==> src/rtl/instr_fetch_unit.sv <==
// Instruction fetch stage: PC sequencing, imem handshake, 1-entry skid buffer and IF/ID register.
// Optional build macro IF_PERF_CNT_EN adds a fetch_count output counting IF/ID loads.
module instr_fetch_unit #(
   parameter logic [31:0] RESET_PC = 32'h0000_0000
) (
   input  logic        clk,
   input  logic        rst,
   output logic        imem_req,
   output logic [31:0] imem_addr,
   input  logic        imem_ack,
   input  logic [31:0] imem_data,
   input  logic        stall,
   input  logic        flush,
   input  logic        redirect,
   input  logic [31:0] redirect_pc,
   output logic [31:0] instruccion,
   output logic [31:0] pc_out,
   output logic [31:0] pc_plus4,
   output logic        valid
`ifdef IF_PERF_CNT_EN
   ,
   output logic [31:0] fetch_count
`endif
);

   localparam logic [1:0] IDLE  = 2'd0;
   localparam logic [1:0] FETCH = 2'd1;
   localparam logic [1:0] HOLD  = 2'd2;

   logic [1:0]  state;
   logic [31:0] pc;
   logic [31:0] skidData;
   logic [31:0] skidPc;
   logic        skidValid;
   logic        accept;
   logic        loadEvent;

   assign imem_req  = (state == FETCH);
   assign imem_addr = pc;
   assign pc_plus4  = pc_out + 32'd4;
   assign accept    = !valid || !stall;

   // Any cycle where IF/ID receives a live word, from memory or from the skid buffer.
   assign loadEvent = !redirect && !flush &&
                      (((state == FETCH) && imem_ack && accept) ||
                       ((state == HOLD) && skidValid && !stall));

   always_ff @(posedge clk or posedge rst) begin
      if (rst) begin
         state       <= IDLE;
         pc          <= RESET_PC;
         instruccion <= 32'h0;
         pc_out      <= 32'h0;
         valid       <= 1'b0;
         skidData    <= 32'h0;
         skidPc      <= 32'h0;
         skidValid   <= 1'b0;
      end else if (redirect) begin
         pc        <= {redirect_pc[31:2], 2'b00};
         valid     <= 1'b0;
         skidValid <= 1'b0;
         state     <= FETCH;
      end else if (flush) begin
         valid     <= 1'b0;
         skidValid <= 1'b0;
         state     <= FETCH;
      end else begin
         case (state)
            IDLE: begin
               state <= FETCH;
               if (!stall) valid <= 1'b0;
            end
            FETCH: begin
               if (imem_ack) begin
                  pc <= pc + 32'd4;
                  if (accept) begin
                     instruccion <= imem_data;
                     pc_out      <= pc;
                     valid       <= 1'b1;
                  end else begin
                     // Decode is stalled on a live word, so park this one until it frees up.
                     skidData  <= imem_data;
                     skidPc    <= pc;
                     skidValid <= 1'b1;
                     state     <= HOLD;
                  end
               end else if (!stall) begin
                  valid <= 1'b0;
               end
            end
            HOLD: begin
               if (!stall) begin
                  instruccion <= skidData;
                  pc_out      <= skidPc;
                  valid       <= skidValid;
                  skidValid   <= 1'b0;
                  state       <= FETCH;
               end
            end
            default: state <= IDLE;
         endcase
      end
   end

`ifdef IF_PERF_CNT_EN
   always_ff @(posedge clk or posedge rst) begin
      if (rst) begin
         fetch_count <= 32'h0;
      end else if (loadEvent) begin
         fetch_count <= fetch_count + 32'd1;
      end
   end
`endif

endmodule
==> config.mk <==
export PLATFORM = asap7
export DESIGN_NAME = instr_fetch_unit
export DESIGN_NICKNAME = d
export VERILOG_FILES = /design/src/rtl/instr_fetch_unit.sv
export SDC_FILE = /design/constraint.sdc
export NUM_CORES = 1
export LEC_CHECK = 0
export BUFFER_PORTS_ARGS = -buffer_cell BUFx2_ASAP7_75t_R
export CAP_MARGIN = 20
export CELL_PAD_IN_SITES_DETAIL_PLACEMENT = 1
export CELL_PAD_IN_SITES_GLOBAL_PLACEMENT = 1
export CORE_MARGIN = 1
export CORE_UTILIZATION = 25
export CORNER = BC
export CTS_CLUSTER_SIZE = 28
export DETAILED_ROUTE_END_ITERATION = 8
export GPL_TIMING_DRIVEN = 0
export PLACE_DENSITY_LB_ADDON = 0.1
export SLEW_MARGIN = 30
export SYNTH_ARGS = -nofsm -noshare
export SYNTH_HDL_FRONTEND = slang
export SYNTH_SLANG_ARGS = --single-unit
==> constraint.sdc <==
# times in ps, capacitances in fF
create_clock -name clk -period 710 [get_ports clk]
set_input_delay 71 -clock clk [delete_from_list [all_inputs] [get_ports clk]]
set_output_delay 71 -clock clk [all_outputs]
set_load 0.5 [all_outputs]
Word level (Yosys, flattened, before mapping)
Cells that the tools add are included.
Storage, ports and cells
  bits in registers: 164
  input bits: 70
  output and inout bits: 130
  word-level logic and storage cells: 69
Cells by class
  add/sub/neg operators: 2
  equal/unequal tests: 10
  multiplexer cells: 31
  bitwise logic cells: 3
  reductions and logical operators: 15
Operators by type and width (count)
  32-bit 2-to-1 mux: 10
  32-bit case mux with 2 select lines: 2
  32-bit by 3-bit adder with 32-bit output, second input constant: 2
  1-bit 2-to-1 mux: 11
  2-bit 2-to-1 mux: 5
  3-bit AND reduction: 3
  4-bit inequality test, second input constant: 2
  2-bit by 1-bit inequality test with 1-bit output, second input constant: 3
  2-bit case mux with 3 select lines: 1
  6-bit AND reduction: 1
  2-bit nonzero test: 3
  5-bit by 2-bit inequality test with 1-bit output, second input constant: 1
  5-bit AND reduction: 1
  5-bit nonzero test: 1
  4-bit by 1-bit inequality test with 1-bit output, second input constant: 1
  4-bit AND reduction: 1
  4-bit nonzero test: 1
  1-bit NOT: 3
  1-bit case mux with 3 select lines: 1
  2-bit by 1-bit == test with 1-bit output, second input constant: 1
  2-bit == test, second input constant: 1
  1-bit zero test: 2
  2-bit zero test: 1
  2-bit inequality test, second input constant: 1
  2 further kinds: 2

Depth between registers and ports, before layout
Gate-level depths: netlist of the first run.
  depth after elaboration: 7
  gate-level depth with buffers: 8
  gate-level depth less buffers: 5

Least setup slack after synthesis of the first run
OpenSTA, ideal clock, no wires.
  path kind: register to output
  from: reg pc_out[2]
  to: out pc_plus4[27]
  arrival: 225.8 ps
  path slack: 413.2 ps
  stages on the path, launching flop included: 7
  buffers on the path: 1
  cell sequence: DFFASRHQNx1 OR5x1 OR4x1 BUFx6f OR3x2 OR5x1 XNOR2x1
On the way
  longest elaborated chain between the ends: 1
Ends and longest elaborated chain
  start, declared: RTL line 17  | output logic [31:0] pc_out,
  start signal, assigned: RTL line 78  | pc_out <= pc;
  start signal, assigned: RTL line 94  | pc_out <= skidPc;
  32-bit by 3-bit adder with 32-bit output: RTL line 40  | assign pc_plus4 = pc_out + 32'd4;
  end, declared: RTL line 18  | output logic [31:0] pc_plus4,
No other way between the ends.

Worst setup path after layout of the first run
Same ends and word-level chain as after synthesis.

==> impl_metrics.csv, run 1 <==
group,metric,value,unit
cts,path_clk_slew,10,ps
logic_synthesis,synth_top_area_share,45.42,%
routing,viasPerCell,6.679,
sta,maxSlewViolCount,0,
logic_synthesis,synthTopCellsByCount,"DFFASRHQNx1 (158), OA21x2 (128), INVx1 (103), NAND2x1 (102), BUFx2 (73)",
logic_synthesis,syn_inst,945,
cells_and_area,layout.nets,1392,
global_route,grt_overflow_total,0,
logic_synthesis,synth_seq_cells,158,
power,p_leak,87.77,nW
hold_path,holdPathEnd,"imem_addr[4]$_DFFE_PP0P_",
power,p_per_area,6555,nW/um^2
floorplan,pin_count,200,
floorplan,die-area,623.4,um^2
sta,worst_slew_pin_slew,71.71,ps
cts,cts_made_buffers,17,
floorplan,num_rows,84,
critical_path,critPathSlowestCell,"DFFASRHQNx1",
critical_path,criticalPathCategory,"reg2out",
critical_path,crit_chain,"OR5x1 > OR4x1 > BUFx6f > OR3x2 > OR5x1 > XNOR2x1 > BUFx2",
cts,clock_path_buffers,2,
floorplan,fp.dieH,24.97,um
routing,drt_wl_total,3988,um
outcome,status,"finished, final reports clean",
logic_synthesis,yosysMostFrequentCell,"DFFASRHQNx1",
routing,via_count,10032,
cells_and_area,layout-area-overhead-vs-synth,26.10,%
routing,drc,0,
critical_path,crit_required,639,ps
critical_path,cpMostUsedCell,"OR5x1",
cts,insertion_delay,66,ps
critical_path,end_kind,"output port",
logic_synthesis,ys_seq_area_share,45.42,%
cells_and_area,drive_gt1_share,39.36,%
sta,tns,0,ps
sta,grt_setup_unrepaired,"no",
routing,wire_per_inst,2.655,um
cts,ctsHoldBuffers,0,
place,hpwl,3014,um
cts,cts_sinks,158,
place,place.port_buffers,191,
logic_synthesis,synth_area,131.9,um^2
sta,holdWs,20.85,ps
logic_synthesis,ys_warn_count,1,
logic_synthesis,avgSynthCellArea,0.1396,um^2
sta,period_minus_slack,393.1,ps
logic_synthesis,yosysTopAreaCell,"DFFASRHQNx1",
global_route,grt_pass1_wl,5845,um
critical_path,r2r_setup_slack,442,ps
flow_run,maxCapViolCount,0,
hold_path,hold_start,"redirect_pc[4]",
sta,hold_violations,0,
floorplan,start_util,25.40,%
routing,drt_pass1_iterations,3,
logic_synthesis,ys_types,35,
cells_and_area,antenna-diode-count,0,
power,ir_drop,0.001641,V
critical_path,rr_startpoint,"state[1]$_DFFE_PP0P_",
logic_synthesis,synth_area_leaders,"DFFASRHQNx1 (45%), OA21x2 (9.9%), NAND2x1 (6.8%)",
critical_path,path_buf_inv,2,
cts,postCtsSetupRepairBufs,0,
hold_path,hold_depth,2,
sta,relSlewSlack,77.59,%
critical_path,ff2ff_path_depth,8,
logic_synthesis,synth-main-ff-cell,"DFFASRHQNx1",
logic_synthesis,async_flop_share,100.0,%
critical_path,crit_fanout,8,
routing,drt_iter0_drc,161,
critical_path,cp_top_family,"simple AND/OR/NAND/NOR gates",
critical_path,startpoint_type,"flop",
cts,cts_root_buf,"BUFx8",
hold_path,hp-class,"in2reg",
critical_path,r2r_end,"skidData[29]$_DFFE_PP0P_",
critical_path,cp.arrival,322,ps
floorplan,coreArea,519.3,um^2
routing,final_antenna_net_count,0,
sta,finalSetupViolations,0,
global_route,grt_usage,7.839,%
global_route,first_global_vias,9501,
cts,cts_tree,"done",
sta,skew,10.23,ps
critical_path,critPathMaxStageDelay,57,ps
place,place_congestion,0.5451,
sta,finalCritPeriodShare,55.36,%
global_route,grt_max_degree,41,
sta,fmax,2.544,GHz
floorplan,die_x,24.97,um
cts,cts_resized,0,
cts,htree_levels,4,
logic make-up after synthesis:
logic type,Yosys count,share of synthesized area (%)
AND/OR/NAND/NOR,292,20.10
AO/OA/AOI/OAI,280,22.54
buffers and inverters,179,7.695
flip-flops,158,45.42
XOR/XNOR,34,4.179
other,2,0.06633
cell usage in the layout, fill, tap and decap left out, types with 16 or more instances in the layout:
cell and count:
OR2x2 16, INVx1 102, BUFx2 266, AOI21x1 34, TIEHIx1 158, AND2x2 32, OAI21x1 43, AND3x1 34
XNOR2x2 29, OR3x1 58, DFFASRHQNx1 158, BUFx16f 21, NAND2x1 102, OR4x1 25, OA21x2 128, AO21x1 59
worst reg2reg max path, stage by stage, from the launching register on:
cell and delay (ps):
DFFASRHQNx1 51, INVx1 28, OR3x1 31, OR3x1 21, BUFx2 18, BUFx2 29, BUFx2 40, NAND2x1 24
OA21x2 17
worst max path at each step:
stage	endpoint	start	cells past startpoint	slack (ps)
after floorplan	imem_addr[10]$_DFFE_PP0P_	rst	1	343
after global placement	instruccion[29]$_DFFE_PP0P_	rst	2	209
after detailed placement	pc_plus4[27]	pc_out[2]$_DFFE_PP0P_	7	380
after CTS	pc_plus4[27]	pc_out[2]$_DFFE_PP0P_	7	310
after global routing	pc_plus4[27]	pc_out[2]$_DFFE_PP0P_	7	304
final	pc_plus4[27]	pc_out[2]$_DFFE_PP0P_	7	317
area by class of cell:
cell class | count | area [um^2]
clock buffer | 23 | 6.211
timing repair buffer | 196 | 15.53
tie | 164 | 7.173
clock inverter | 8 | 0.6707
sequential | 158 | 59.89
inverter | 103 | 4.534
fill | 3002 | 353.0
multi-input combinational | 606 | 61.75
buffer | 76 | 5.642
tap | 168 | 4.899
flip-flops by register name, indices dropped and copies added, names as in the netlist:
register	flops
instruccion	32
skidData	32
imem_addr	30
pc_out	30
skidPc	30
state	2
skidValid	1
valid	1
metrics by stage:
step | cells | total power, mW | setup slack (ps) | instance area (um^2) | util, %
final | 1502 | 1.090 | 316.9 | 166.3 | 32.02
after global routing | 1502 | 1.131 | 304.2 | 166.3 | 32.02
after CTS | 1502 | 1.103 | 309.9 | 166.3 | 32.02
after detailed placement | 1471 | 0.6900 | 379.8 | 159.4 | 30.70
after global placement | 1466 | 0.6923 | 209.2 | 157.8 | 30.39
after floorplan | 1107 | 0.5980 | 342.5 | 139.0 | -
power by group:
part	total [mW]	internal, mW	switching (mW)
logic	0.266	0.151	0.115
registers	0.414	0.364	0.0505
clock network	0.410	0.254	0.156
per-layer routing:
metal | track usage (%) | wire (um)
M4 | 2.960 | 275
M7 | 0 | 0
M5 | 1.978 | 124
M2 | 19.60 | 1844
M3 | 14.07 | 1743
M6 | 0 | 0
Power figures use the tool's default switching activity.
==> run 2, diff against run 1 <==
==> constraint.sdc (replaced) <==
# times in ps, capacitances in fF
create_clock -name clk -period 340 [get_ports clk]
set_input_delay 34 -clock clk [delete_from_list [all_inputs] [get_ports clk]]
set_output_delay 34 -clock clk [all_outputs]
set_load 0.5 [all_outputs]
==> run 2 against run 1 <==
Sequential share of layout area down 1.6 points. Total power increased by 110%. Worst setup slack got worse by 300 ps. Hold slack lost 16 ps. Largest cell class unchanged. Highest routed layer unchanged.
==> impl_metrics.csv, run 2 (synthesis gave the netlist of run 1 again) <==
group,metric,value,unit
outcome,status,"finished, final reports clean",
cts,htree_levels,4,
flow_run,maxCapViolCount,0,
critical_path,r2r_setup_slack,73,ps
routing,viasPerCell,6.540,
cells_and_area,final_cell_mix,"BUFx2 (368), DFFASRHQNx1 (158), TIEHIx1 (158)",
global_route,grt_overflow_total,0,
global_route,grt_usage,8.042,%
sta,maxSlewViolCount,0,
floorplan,num_rows,84,
routing,route.m3.wl,1810,um
global_route,first_global_vias,10127,
routing,drt_wl_total,4074,um
routing,via_count,10529,
power,total_power,2.311,mW
cells_and_area,layout.nets,1500,
routing,drt_iter0_drc,180,
cells_and_area,final_cells,1610,
sta,hold_violations,0,
sta,finalCritPeriodShare,96.26,%
routing,m2Wirelength,1869,um
power,p_per_area,13260,nW/um^2
hold_path,hp-class,"in2reg",
routing,drt_pass1_iterations,4,
place,place_area,159.4,um^2
cells_and_area,largest_registers,"instruccion x32, skidData x32",
hold_path,holdPathEnd,"imem_addr[22]$_DFFE_PP0P_",
cells_and_area,drive_gt1_share,43.90,%
place,place.port_buffers,191,
cts,cts_tree,"done",
floorplan,die-area,623.4,um^2
sta,period_minus_slack,327.3,ps
critical_path,startpoint_type,"flop",
sta,tns,0,ps
hold_path,hold_depth,4,
hold_path,hold_start,"redirect_pc[22]",
sta,relSlewSlack,77.69,%
place,dp_cells,1471,
routing,wire_per_inst,2.530,um
cts,insertion_delay,66,ps
cts,clock_path_buffers,2,
cells_and_area,antenna-diode-count,0,
cts,cts_resized,0,
floorplan,pin_count,200,
critical_path,cp.arrival,293,ps
floorplan,fp.dieH,24.97,um
global_route,grt_max_degree,41,
floorplan,coreArea,519.3,um^2
power,p_leak,92.78,nW
routing,m4_wirelength,268,um
global_route,grt_pass1_wl,6039,um
cts,path_clk_slew,11,ps
place,place_congestion,0.5451,
sta,worst_slew_pin_slew,71.40,ps
cells_and_area,layout_commonest_cell,"BUFx2",
power,ir_drop,0.003441,V
critical_path,ff2ff_path_depth,8,
sta,skew,10.86,ps
routing,drc,0,
cts,cts_made_buffers,17,
routing,final_antenna_net_count,0,
cts,cts_sinks,158,
floorplan,die_x,24.97,um
place,hpwl,3014,um
critical_path,crit_fanout,8,
critical_path,crit_required,306,ps
critical_path,end_kind,"output port",
critical_path,r2r_end,"skidData[25]$_DFFE_PP0P_",
sta,fmax,3.055,GHz
floorplan,start_util,25.40,%
critical_path,rr_startpoint,"state[1]$_DFFE_PP0P_",
sta,grt_setup_unrepaired,"no",
sta,finalSetupViolations,0,
cts,cts_root_buf,"BUFx8",
cells_and_area,layout-area-overhead-vs-synth,32.14,%
cells_and_area,finalInstanceArea,174.3,um^2
critical_path,criticalPathCategory,"reg2out",
[run 2: cell count changes in the layout (fill, tap and decap cells not counted), sizes merged]
cell,change
BUF,+108
[run 2: stage by stage]
step / hold slack, ps / setup WS (ps) / utilization, %
after detailed placement: 39.56 / 46.76 / 30.70
after floorplan: 36.30 / 9.518 / -
after global placement: 38.31 / -123.8 / 30.39
after CTS: 0.3820 / 4.819 / 33.56
after global routing: 1.934 / 0.7480 / 33.56
final: 5.309 / 12.71 / 33.56
[run 2: per-layer routing]
layer	share of wire (%)	track usage [%]	up-vias
M5	3.1	2.030	0
M2	46	19.88	6019
M7	0	0	-
M6	0	0	0
M4	6.6	2.841	117
M3	44	14.77	439
M1	-	-	3954
[run 2: worst max-delay path by stage]
stage / slack [ps] / endpoint / cells past startpoint / startpoint
global placement: -124 / instruccion[29]$_DFFE_PP0P_ / 2 / rst
detailed placement: 47 / pc_plus4[27] / 7 / pc_out[2]$_DFFE_PP0P_
floorplan: 10 / imem_addr[10]$_DFFE_PP0P_ / 1 / rst
global route: 0.7 / pc_plus4[27] / 7 / pc_out[12]$_DFFE_PP0P_
CTS: 5 / pc_plus4[27] / 7 / pc_out[2]$_DFFE_PP0P_
finish: 13 / pc_plus4[27] / 7 / pc_out[6]$_DFFE_PP0P_
[run 2: layout make-up]
type	instances	area, um^2
Fill cell	3090	345.0
Multi-Input combinational cell	606	61.75
Sequential cell	158	59.89
Timing Repair Buffer	304	23.49
Tie cell	164	7.173
Clock buffer	23	6.211
Buffer	76	5.642
Tap cell	168	4.899
Inverter	103	4.534
Clock inverter	8	0.6707
[run 2: timing repair]
action                                 4_1_cts  5_1_grt
setup endpoints to repair                   10        1
pin swaps                                    1        1
endpoints found under the hold margin      108        0
setup buffers                                6        0
hold buffers                               102        0
[run 2: where the power goes]
part           switching (mW)  total (mW)  internal [mW]  leakage (nW)
Combinational           0.253       0.594          0.340          66.9
Sequential              0.101       0.861          0.760          19.3
Clock                   0.326       0.856          0.530          6.63
Total                   0.681        2.31           1.63          92.8
[run 2: worst max-delay path, cell delays in order (launching register included)]
cell	delay (ps)
DFFASRHQNx1	42
OR5x1	40
OR4x1	30
BUFx6f	16
OR3x2	32
OR5x1	38
XNOR2x1	17
BUFx2	14
